File: config.mk
export PLATFORM = asap7
export DESIGN_NAME = fifo_serial_tx
export DESIGN_NICKNAME = d
export VERILOG_FILES = /design/src/rtl/fifo_serial_tx.sv
export SDC_FILE = /design/constraint.sdc
export NUM_CORES = 1
export LEC_CHECK = 0
export BUFFER_PORTS_ARGS = -buffer_cell BUFx2_ASAP7_75t_R
export CORE_MARGIN = 0.75
export CORE_UTILIZATION = 60
export CORNER = TC
export DETAILED_ROUTE_END_ITERATION = 10
export GPL_TIMING_DRIVEN = 0
export HOLD_SLACK_MARGIN = 5.0
export PLACE_DENSITY = 0.81
export SLEW_MARGIN = 10
export SYNTH_ARGS = -nofsm -noshare
export SYNTH_HDL_FRONTEND = slang
export SYNTH_SLANG_ARGS = --single-unit
File: constraint.sdc
# times in ps, capacitances in fF
create_clock -name clk -period 670 [get_ports clk]
set_clock_uncertainty 5 [all_clocks]
set_input_delay 100.5 -clock clk [delete_from_list [all_inputs] [get_ports clk]]
set_output_delay 100.5 -clock clk [all_outputs]
set_load 1 [all_outputs]
File: src/rtl/fifo_serial_tx.sv
// fifo_serial_tx
//   Pulls one word at a time from an upstream FIFO and sends it on a serial
//   line. Frame: start bit (0), Data_width data bits LSB-first, optional even
//   parity bit, stop bit (1). Each bit lasts CLKS_PER_BIT clocks.
//
//   Optional feature: define FIFO_SERIAL_TX_PARITY_EN to add the parity bit
//   (XOR of all data bits) between the last data bit and the stop bit.
//
// Parameters
//   Data_width    width of the FIFO word that is serialized
//   CLKS_PER_BIT  clk cycles per bit-time (2 .. 65535)
//
// Ports
//   clk         system clock, rising edge
//   reset       synchronous, active-high
//   tx_en       permits starting a new frame (looked at only while idle)
//   fifo_empty  upstream FIFO empty flag
//   fifo_data   registered FIFO read data, valid the cycle after fifo_rd_en
//   fifo_rd_en  one-cycle read strobe
//   tx          serial line, idle high, registered
//   busy        high whenever a frame is in progress
//   frame_done  one-cycle pulse in the last cycle of the stop bit
module fifo_serial_tx #(
   parameter int Data_width   = 16,
   parameter int CLKS_PER_BIT = 4
) (
   input  logic                  clk,
   input  logic                  reset,
   input  logic                  tx_en,
   input  logic                  fifo_empty,
   input  logic [Data_width-1:0] fifo_data,
   output logic                  fifo_rd_en,
   output logic                  tx,
   output logic                  busy,
   output logic                  frame_done
);

   localparam int CW = (CLKS_PER_BIT > 1) ? $clog2(CLKS_PER_BIT) : 1;
   localparam int IW = (Data_width > 1) ? $clog2(Data_width) : 1;
   localparam logic [CW-1:0] CNT_LAST = CW'(CLKS_PER_BIT - 1);
   localparam logic [IW-1:0] IDX_LAST = IW'(Data_width - 1);

   typedef enum logic [2:0] {
      IDLE  = 3'd0,
      RD    = 3'd1,
      LOAD  = 3'd2,
      START = 3'd3,
      DATA  = 3'd4,
`ifdef FIFO_SERIAL_TX_PARITY_EN
      PAR   = 3'd6,
`endif
      STOP  = 3'd5
   } state_t;

   state_t                state, state_nxt;
   logic [CW-1:0]         cnt, cnt_nxt, cnt_inc;
   logic [IW-1:0]         idx, idx_nxt;
   logic [Data_width-1:0] shreg, shreg_nxt;
   logic                  tx_nxt;
   logic                  bit_end;
`ifdef FIFO_SERIAL_TX_PARITY_EN
   logic                  par_bit, par_nxt;
`endif

   assign bit_end = (cnt == CNT_LAST);
   assign cnt_inc = bit_end ? '0 : cnt + CW'(1);

   // All outputs are decodes of registered state, or registers themselves.
   assign fifo_rd_en = (state == RD);
   assign busy       = (state != IDLE);
   assign frame_done = (state == STOP) && bit_end;

   always_ff @(posedge clk) begin
      if (reset) begin
         state <= IDLE;
         cnt   <= '0;
         idx   <= '0;
         shreg <= '0;
         tx    <= 1'b1;
`ifdef FIFO_SERIAL_TX_PARITY_EN
         par_bit <= 1'b0;
`endif
      end else begin
         state <= state_nxt;
         cnt   <= cnt_nxt;
         idx   <= idx_nxt;
         shreg <= shreg_nxt;
         tx    <= tx_nxt;
`ifdef FIFO_SERIAL_TX_PARITY_EN
         par_bit <= par_nxt;
`endif
      end
   end

   always_comb begin
      state_nxt = state;
      cnt_nxt   = '0;
      idx_nxt   = idx;
      shreg_nxt = shreg;
`ifdef FIFO_SERIAL_TX_PARITY_EN
      par_nxt   = par_bit;
`endif
      case (state)
         IDLE: begin
            idx_nxt = '0;
            if (tx_en && !fifo_empty) state_nxt = RD;
         end
         RD: state_nxt = LOAD;
         LOAD: begin
            // fifo_data is valid now, one cycle after the strobe
            shreg_nxt = fifo_data;
`ifdef FIFO_SERIAL_TX_PARITY_EN
            par_nxt   = ^fifo_data;
`endif
            idx_nxt   = '0;
            state_nxt = START;
         end
         START: begin
            cnt_nxt = cnt_inc;
            if (bit_end) state_nxt = DATA;
         end
         DATA: begin
            cnt_nxt = cnt_inc;
            if (bit_end) begin
               // next data bit is always presented at shreg[0]
               shreg_nxt = shreg >> 1;
               if (idx == IDX_LAST) begin
                  idx_nxt = '0;
`ifdef FIFO_SERIAL_TX_PARITY_EN
                  state_nxt = PAR;
`else
                  state_nxt = STOP;
`endif
               end else begin
                  idx_nxt = idx + IW'(1);
               end
            end
         end
`ifdef FIFO_SERIAL_TX_PARITY_EN
         PAR: begin
            cnt_nxt = cnt_inc;
            if (bit_end) state_nxt = STOP;
         end
`endif
         STOP: begin
            cnt_nxt = cnt_inc;
            if (bit_end) state_nxt = IDLE;
         end
         default: state_nxt = IDLE;
      endcase

      // tx is registered from the value the line must carry in the next state,
      // so it lines up cycle-exactly with the state register.
      case (state_nxt)
         START:   tx_nxt = 1'b0;
         DATA:    tx_nxt = shreg_nxt[0];
`ifdef FIFO_SERIAL_TX_PARITY_EN
         PAR:     tx_nxt = par_nxt;
`endif
         default: tx_nxt = 1'b1;
      endcase
   end

endmodule
Word-level counts from Yosys, hierarchy flattened
Index checks and enable logic that the tools add are counted.

Bits in latches: 0. Logic and storage cells: 43. RAM bits: 0. Register bits after elaboration: 26. Bits in read-only memories: 0. Memories: 0.

Reduce and logical (&&, ||, !) cells: 12. Multiplexer cells: 12. Multiply operators: 0. Div/mod/pow operators: 0. $add $sub $neg: 2. Equality and inequality tests: 10. Shifts and indexed selects: 0. Bitwise logic cells: 1. Magnitude comparators: 0.

Operator list (number): $pmux W16 S2 (1); $pmux W3 S6 (1); $mux W16 (1); $mux W3 (5); $eq A3 B2 Y1 const B (3); $eq A3 B3 Y1 const B (3); $mux W4 (2); $pmux W4 S2 (1); $reduce_or A3 Y1 (2); $add A4 B1 Y4 const B (1); $eq A4 B4 Y1 const B (1); $reduce_and A2 Y1 (2); $reduce_bool A2 Y1 (2); $eq A3 B1 Y1 const B (1); $logic_not A3 Y1 (1); $reduce_bool A3 Y1 (1); $add A2 B1 Y2 const B (1); $eq A2 B2 Y1 const B (1); $logic_and A1 B1 Y1 (2); $ne A2 B2 Y1 const B (1); $pmux W1 S2 (1); $reduce_or A2 Y1 (1); $logic_not A1 Y1 (1); $not A1 Y1 (1).

Longest topological paths before layout
Gate-level depths: netlist of the first run.

Depth in word-level cells: 6. Gate-level depth with buffers: 9. Gate-level depth less buffers: 6.

Least setup slack after synthesis of the first run
OpenSTA, ideal clock, no wires.

Path type: register -> register. Start: register state[0]. End: register tx. Stages on the path, launching flop included: 7. Period minus slack after synthesis: 293.2 ps. Slack: 376.8 ps. Arrival: 267.7 ps. Cells stage by stage: DFFHQNx1 INVx2 OR5x1 OR5x1 OA211x2 AND5x1 AOI21x1.

Word-level cells in the longest chain between the ends: 5. Elaborated cells between the ends (all ways): 16. Classes of those cells: eq/ne: 7; mux: 8; reduce/logical: 1.

RTL lines: from (decl) (RTL line 55) `state_t state, state_nxt;`; from (signal assigned) (RTL line 84) `state <= state_nxt;`; $mux W3 (RTL line 127) `if (idx == IDX_LAST) begin`; $mux W3 (RTL line 124) `if (bit_end) begin`; $pmux W3 S6 (RTL line 103) `case (state)`; $eq A3 B3 Y1 / $eq A3 B2 Y1 (equally long branches) (RTL line 154) `case (state_nxt)`; $pmux W1 S2 (*) (RTL line 154); to (signal assigned) (RTL line 88) `tx <= tx_nxt;`; to (decl) (RTL line 33) `output logic tx,`.

Mark *: on every way between the ends. The rest lies on a longest branch, timed or not. A chain may end at the register's enable or synchronous reset.

Worst setup path in the final report of the first run
Start: register state[0]. End: output frame_done.

Word-level cells in the longest chain between the ends: 2.

RTL lines: $eq A3 B3 Y1 (RTL line 71) `assign frame_done = (state == STOP) && bit_end;`; $logic_and A1 B1 Y1 (RTL line 71); to (decl) (RTL line 35) `output logic frame_done`.

Every way passes these cells.

==> flow_summary.ini, run 1 <==
[clocking]
cts_hold_buffers = 0
cts-buffers-inserted = 3
cts.sinks = 26
cts.reportedPaths.clkPinSlew_ps = 45
clk_latency_ps = 51
root_buffer = BUFx2
cts_tree = done
max-clock-path-buffers = 2
h-tree-depth = 1
cts_setup_buffers = 0
cts.repair.resized = 0

[synthesis]
async_flop_share = 0
seq_area_frac_synth = 0.4050
ys_ff_latch = 26
synthTopCellsByArea = DFFHQNx1, AO22x1, OA21x2
netlist_area_um2 = 18.72
ys.flop_type = DFFHQNx1
syn_avg_cell_area_um2 = 0.1265
syn_inst = 148
synth_common_cells = DFFHQNx1, INVx1, NOR2x1
ys_warn_count = 1
yosys.area.top_type = DFFHQNx1
synth_fp_nets = 168
yosysTopAreaCellShare = 0.4050
synth_cell_types = 26
yosysMostFrequentCell = DFFHQNx1

[setup_path]
criticalPathCategory = reg2out
startpoint_type = register
cp_data_arrival_time_ps = 240
endpoint_kind = output port
cp.required_ps = 565
crit_fanout = 6

[route]
num_vias = 1221
wire_per_inst_um = 1.304
viasPerCell = 5.706
drt-total-wl_um = 279
final_antenna_net_count = 0
drt_iter0_markers = 32
first_pass_iters = 2
drc_errors = 0

[sta]
worst_slew_pin_slew_ps = 64.10
setup-violations-final = 0
fin_setup_tns_ps = 0
drv_slew = 0
period_minus_slack_ps = 345.8
slew-limit-headroom = 0.7997
fmax_mhz = 2892
hold_violations = 0
fin_crit_sh = 0.5162
rsz0062_at_grt = false

[power_and_ir_drop]
totalPowerFinal_mw = 0.08330
peakVddDrop_mv = 2.892
cellLeakagePower_nw = 19.92
pwr_density_cell_nw_per_um2 = 3824

[floorplan]
start_util = 0.6233
rows = 20
core_um2 = 30.03
fp.dieW_um = 7.085
pin_count = 24
die_h_um = 7.085
dieArea_um2 = 50.20

[global_route]
grt_use_total = 0.07534
grt_max_degree = 16
grt_pass1_vias = 1260
grt_overflow = 0
grt_pass1_wl_um = 490

[run_status]
status = finished, final reports clean

[final_layout]
seq_area_um2 = 7.582
nNetsFinal = 195
drive_above_1_share = 0.3736
fillerInstances = 180
insertedDiodeCount = 0
multi_input_area_um2 = 9.171
areaGrowthSynthToFinish_pct = 16.35

[place]
port_buffers = 22
hpwl_um = 211.7
place_congestion = 0.5006

[run]
drv_cap = 0

[hold_path]
hold_class = in2reg
layout by cell type, fill, tap and decap left out:
| master | count |
|---|---|
| OAI21x1 | 1 |
| OA211x2 | 1 |
| AO21x1 | 2 |
| OR3x1 | 6 |
| AND3x1 | 8 |
| AND3x2 | 1 |
| BUFx3 | 3 |
| BUFx6f | 2 |
| OR5x1 | 2 |
| BUFx2 | 29 |
| OA21x2 | 16 |
| NOR2x1 | 18 |
| AOI21x1 | 3 |
| NAND2x1 | 5 |
| AND4x1 | 1 |
| AO22x1 | 14 |
| INVx4 | 1 |
| AOI22x1 | 1 |
| INVx1 | 21 |
| AND5x1 | 1 |
| INVx2 | 2 |
| INVx3 | 1 |
| OR2x2 | 2 |
| XNOR2x2 | 1 |
| XOR2x2 | 2 |
| DFFHQNx1 | 26 |
| AND2x2 | 4 |
flip-flops by register name, summed over array words and instances (netlist names):
signal and flops:
cnt 2, state 3, tx 1, idx 4, shreg 16
power by group:
group | switching (mW) | internal [mW] | leakage [nW]
sequential | 0.00140 | 0.0486 | 5.72
combinational | 0.00672 | 0.00755 | 13.9
clock | 0.0138 | 0.00531 | 0.281
cell families (layout without fill, tap and decap cells):
family	Yosys count	in the layout	share of synthesized area
compound gates	38	38	0.2336
simple gates	48	48	0.2305
flops	26	26	0.4050
buf+inv	33	59	0.1051
xor+xnor	3	3	0.02570
area by class of cell:
| class | instances | share of cell area |
|---|---|---|
| inverters | 24 | 0.05154 |
| clock buffers | 3 | 0.01004 |
| multi-input cells | 89 | 0.4210 |
| flip-flops and latches | 26 | 0.3481 |
| clock inverters | 1 | 0.003347 |
| plain buffers | 9 | 0.03882 |
| well taps | 40 | 0.05355 |
| repair buffers | 22 | 0.07363 |
metrics by stage:
stage | hold slack (ps) | util | setup WS (ps) | cells | area [um2]
floorplan | 58.38 | - | 376.8 | 148 | 18.72
global placement | 60.19 | 0.7155 | 364.7 | 210 | 21.49
detailed placement | 61.16 | 0.7155 | 363.9 | 210 | 21.49
CTS | 54.75 | 0.7252 | 322.3 | 214 | 21.78
global route | 52.75 | 0.7252 | 313.4 | 214 | 21.78
finish | 55.75 | 0.7252 | 324.2 | 214 | 21.78
critical path: stages (launching register included):
cell	delay [ps]
DFFHQNx1	79
OR3x1	50
OR3x1	34
INVx1	9
BUFx2	18
final timing paths:
| kind | startpoint | end | slack (ps) | depth (start not counted) |
|---|---|---|---|---|
| max reg2reg | state[0] | tx | 360 | 6 |
| min reg2reg | idx[3] | idx[3] | 60 | 2 |
| max | state[0] | frame_done | 324 | 4 |
| min | reset | state[2] | 56 | 2 |
layer usage:
metal / wire length (um) / vias up / GRT usage
M6: 0 / 0 / 0
M1: - / 542 / -
M2: 121 / 622 / 0.1700
M5: 6 / 0 / 0.01304
M7: 0 / - / 0
M4: 17 / 12 / 0.03109
M3: 133 / 45 / 0.1522
Note: power is estimated with default switching activity, not from simulation.
==> run 2: changes to the inputs <==
--- a/config.mk
+++ b/config.mk
@@ -7,12 +7,12 @@
 export LEC_CHECK = 0
 export BUFFER_PORTS_ARGS = -buffer_cell BUFx2_ASAP7_75t_R
 export CORE_MARGIN = 0.75
-export CORE_UTILIZATION = 60
+export CORE_UTILIZATION = 56
 export CORNER = TC
 export DETAILED_ROUTE_END_ITERATION = 10
 export GPL_TIMING_DRIVEN = 0
 export HOLD_SLACK_MARGIN = 5.0
-export PLACE_DENSITY = 0.81
+export PLACE_DENSITY = 0.76
 export SLEW_MARGIN = 10
 export SYNTH_ARGS = -nofsm -noshare
 export SYNTH_HDL_FRONTEND = slang
==> constraint.sdc (replaced) <==
# times in ps, capacitances in fF
create_clock -name clk -period 360 [get_ports clk]
set_clock_uncertainty 5 [all_clocks]
set_input_delay 54 -clock clk [delete_from_list [all_inputs] [get_ports clk]]
set_output_delay 54 -clock clk [all_outputs]
set_load 1 [all_outputs]
==> run 2 against run 1 <==
Clock-buffer cell count is 1 higher. Sequential share of layout area is 0.16 points lower. Total power is 91% higher. Utilization is 5.1 points lower. Setup slack worse by 270 ps. Clock power is 110% higher. Critical path depth is 2 higher. Via count is 1.8% higher. Non-clock buffer count stayed put. Sequential power is 86% higher. Hold slack worse by 47 ps. Critical endpoint is now tx.
==> flow_summary.ini, run 2 (same netlist as run 1, synthesis figures left out) <==
[sta]
fin_setup_tns_ps = 0
drv_slew = 0
fmax_mhz = 3266
hold_violations = 0
fin_ws_ps = 53.84
period_minus_slack_ps = 306.2
setup-violations-final = 0
slew-limit-headroom = 0.8024
fin_crit_sh = 0.8504
whs_ps = 8.887
rsz0062_at_grt = false
worst_slew_pin_slew_ps = 63.24

[route]
drt_iter0_markers = 49
final_antenna_net_count = 0
wl_m4_um = 17
wire_per_inst_um = 1.278
first_pass_iters = 2
drt-total-wl_um = 276
wl_m3_um = 125
drc_errors = 0
top_layer = M5
wl_m2_um = 125
num_vias = 1243
viasPerCell = 5.755

[clocking]
cts.reportedPaths.clkPinSlew_ps = 44
cts_setup_buffers = 0
h-tree-depth = 1
cts_hold_buffers = 0
cts_tree = done
clk_latency_ps = 51
cts-buffers-inserted = 3
max-clock-path-buffers = 2
root_buffer = BUFx2
cts.repair.resized = 0
cts.sinks = 26

[final_layout]
largest_reg_flops = 16
areaGrowthSynthToFinish_pct = 16.90
insertedDiodeCount = 0
top_regs = shreg: 16 flops, idx: 4 flops, state: 3 flops
final_cell_area_um2 = 21.88
fin_cells = 216
top_register = shreg
final_common_cell = BUFx2
nNetsFinal = 195
drive_above_1_share = 0.3736
final_cell_mix = BUFx2, DFFHQNx1, INVx1, NOR2x1, OA21x2
final_util = 0.6743

[setup_path]
criticalPathCategory = reg2reg
ff2ff_path_depth = 6
crit_start = state[0]
r2r_start = state[0]
startpoint_type = register
crit_fanout = 6
cp.required_ps = 398
endpoint_kind = register
cp_data_arrival_time_ps = 344
reg2reg_to = tx
r2r_slack_ps = 54

[hold_path]
holdPathStages = 2
min-delay-start = reset
hold_class = in2reg
min_to = shreg[15]

[floorplan]
die_h_um = 7.281
pin_count = 24
dieArea_um2 = 53.01
core_um2 = 32.46
start_util = 0.5768
fp.dieW_um = 7.281
rows = 21

[place]
place_congestion = 0.4847
numPlacedInstances = 212
hpwl_um = 212.4
dpl_cell_area_um2 = 21.55
port_buffers = 22
place_ws_ps = 55.05

[power_and_ir_drop]
pwr_density_cell_nw_per_um2 = 7256
cellLeakagePower_nw = 19.98
totalPowerFinal_mw = 0.1588
peakVddDrop_mv = 5.227

[global_route]
grt_max_degree = 15
grt_pass1_vias = 1221
grt_overflow = 0
grt_pass1_wl_um = 490
grt_use_total = 0.07370

[run]
drv_cap = 0

[run_status]
status = finished, final reports clean
run 2: changes by cell type in the layout (fill, tap and decap cells not counted), sizes merged:
| cell | before | now |
|---|---|---|
| BUF | 34 | 35 |
| INV | 25 | 24 |
run 2: layout make-up:
cell class | count | area [um2]
Buffer | 9 | 0.8456
Tap cell | 42 | 1.225
Clock buffer | 4 | 0.3353
Sequential cell | 26 | 7.582
Multi-Input combinational cell | 89 | 9.171
Inverter | 24 | 1.123
Fill cell | 173 | 10.57
Timing Repair Buffer | 22 | 1.604
run 2: how the worst max path moves through the flow:
| stage | end | slack [ps] | depth (start not counted) |
|---|---|---|---|
| 3_3_place_gp | tx | 55 | 6 |
| 2_1_floorplan | tx | 67 | 6 |
| 3_5_place_dp | tx | 55 | 6 |
| 4_1_cts | tx | 55 | 6 |
| 6_report | tx | 54 | 6 |
| 5_1_grt | tx | 43 | 6 |
run 2: routing by layer:
layer  GRT usage  vias up
M7             0        -
M6             0        0
M5       0.02408        0
M4       0.02371       13
M3        0.1369       48
M2        0.1786      640
M1             -      542
run 2: worst max-delay path, stage by stage (launching register included):
cell	delay [ps]
DFFHQNx1	81
INVx2	16
OR5x1	58
OR5x1	53
OA211x2	45
AND5x1	29
AOI21x1	12
run 2: report_power, final:
part           switching [mW]  internal (mW)
registers             0.00260         0.0904
clock network          0.0256         0.0137
logic                  0.0124         0.0141
==> run 3: changes to the inputs <==
--- a/config.mk
+++ b/config.mk
@@ -13,6 +13,7 @@
 export GPL_TIMING_DRIVEN = 0
 export HOLD_SLACK_MARGIN = 5.0
 export PLACE_DENSITY = 0.76
+export RECOVER_POWER = 25
 export SLEW_MARGIN = 10
 export SYNTH_ARGS = -nofsm -noshare
 export SYNTH_HDL_FRONTEND = slang
==> run 3 against run 2 <==
Final cell count did not move. Largest cell class unchanged. Critical endpoint unchanged. Sequential cell count did not move. Clock power barely moved.
==> flow_summary.ini, run 3 (same netlist as run 1, synthesis figures left out) <==
[global_route]
grt_pass1_vias = 1221
grt_use_total = 0.07370
grt_overflow = 0
grt_pass1_wl_um = 490
grt_max_degree = 15

[final_layout]
largest_reg_flops = 16
fillerInstances = 175
final_cell_mix = BUFx2, DFFHQNx1, INVx1, NOR2x1, OA21x2
top_regs = shreg: 16 flops, idx: 4 flops, state: 3 flops
areaGrowthSynthToFinish_pct = 16.74
drive_above_1_share = 0.3678
final_common_cell = BUFx2
multi_input_area_um2 = 9.171
nNetsFinal = 195
seq_area_um2 = 7.582
top_register = shreg
insertedDiodeCount = 0

[setup_path]
ff2ff_path_depth = 6
endpoint_kind = register
cp_data_arrival_time_ps = 349
crit_start = state[0]
reg2reg_to = tx
r2r_start = state[0]
cp.required_ps = 398
startpoint_type = register
criticalPathCategory = reg2reg
crit_fanout = 6
r2r_slack_ps = 50

[sta]
fin_setup_tns_ps = 0
fin_ws_ps = 49.51
fin_crit_sh = 0.8625
period_minus_slack_ps = 310.5
hold_violations = 0
worst_slew_pin_slew_ps = 63.24
slew-limit-headroom = 0.8024
drv_slew = 0
setup-violations-final = 0
whs_ps = 9.009
fmax_mhz = 3221
rsz0062_at_grt = false

[route]
final_antenna_net_count = 0
viasPerCell = 5.745
drt_iter0_markers = 58
wire_per_inst_um = 1.282
drc_errors = 0
first_pass_iters = 2
num_vias = 1241
drt-total-wl_um = 277

[power_and_ir_drop]
peakVddDrop_mv = 5.226
pwr_density_cell_nw_per_um2 = 7263
cellLeakagePower_nw = 19.88

[clocking]
max-clock-path-buffers = 2
cts_hold_buffers = 0
cts.repair.resized = 0
cts.reportedPaths.clkPinSlew_ps = 44
cts_setup_buffers = 0
h-tree-depth = 1
root_buffer = BUFx2
cts.sinks = 26
cts_tree = done
cts-buffers-inserted = 3
clk_latency_ps = 51

[floorplan]
core_um2 = 32.46
start_util = 0.5768
pin_count = 24
dieArea_um2 = 53.01
fp.dieW_um = 7.281
rows = 21
die_h_um = 7.281

[place]
hpwl_um = 212.4
port_buffers = 22
place_congestion = 0.4847
place_ws_ps = 55.05

[hold_path]
min_to = shreg[15]
hold_class = in2reg
min-delay-start = reset
holdPathStages = 2

[run_status]
status = finished, final reports clean

[run]
drv_cap = 0
## run 3: cell types whose count changed in the layout (fill, tap and decap cells not counted)
cell	change
INVx2	-1
BUFx2	+1
INVx1	+1
BUFx3	-1
## run 3: how the worst max path moves through the flow
stage                     to  slack, ps  cells after the start
after floorplan           tx         67                      6
after global placement    tx         55                      6
after detailed placement  tx         55                      6
after CTS                 tx         55                      6
after global routing      tx         38                      6
final                     tx         50                      6
## run 3: metal layers
metal	vias up	global-route usage	wire, um
M3	51	0.1369	125
M7	-	0	0
M6	0	0	0
M2	635	0.1786	125
M1	542	-	-
M4	13	0.02371	17
M5	0	0.02408	8
## run 3: where the power goes
group / switching [mW] / total, mW / internal (mW)
clock: 0.0256 / 0.0393 / 0.0137
combinational: 0.0124 / 0.0265 / 0.0140
sequential: 0.00254 / 0.0929 / 0.0904
## run 3: metrics by stage
stage / utilization / area, um2 / std cells / total power [mW]
2_1_floorplan: - / 18.72 / 148 / 0.1173
3_3_place_gp: 0.6640 / 21.55 / 212 / 0.1232
3_5_place_dp: 0.6640 / 21.55 / 212 / 0.1236
4_1_cts: 0.6743 / 21.88 / 216 / 0.1597
5_1_grt: 0.6734 / 21.86 / 216 / 0.1637
6_report: 0.6734 / 21.86 / 216 / 0.1587
## run 3: layout make-up
| type | instances | area share |
|---|---|---|
| buffer | 9 | 0.03803 |
| clock buffer | 4 | 0.01534 |
| inverter | 24 | 0.05070 |
| multi-input combinational | 89 | 0.4196 |
| sequential | 26 | 0.3469 |
| tap | 42 | 0.05604 |
| timing repair buffer | 22 | 0.07338 |
## run 3: critical path: stages, from the launching register on
cell and delay [ps]:
DFFHQNx1 78, INVx1 22, OR5x1 59, OR5x1 53, OA211x2 45, AND5x1 29, AOI21x1 12
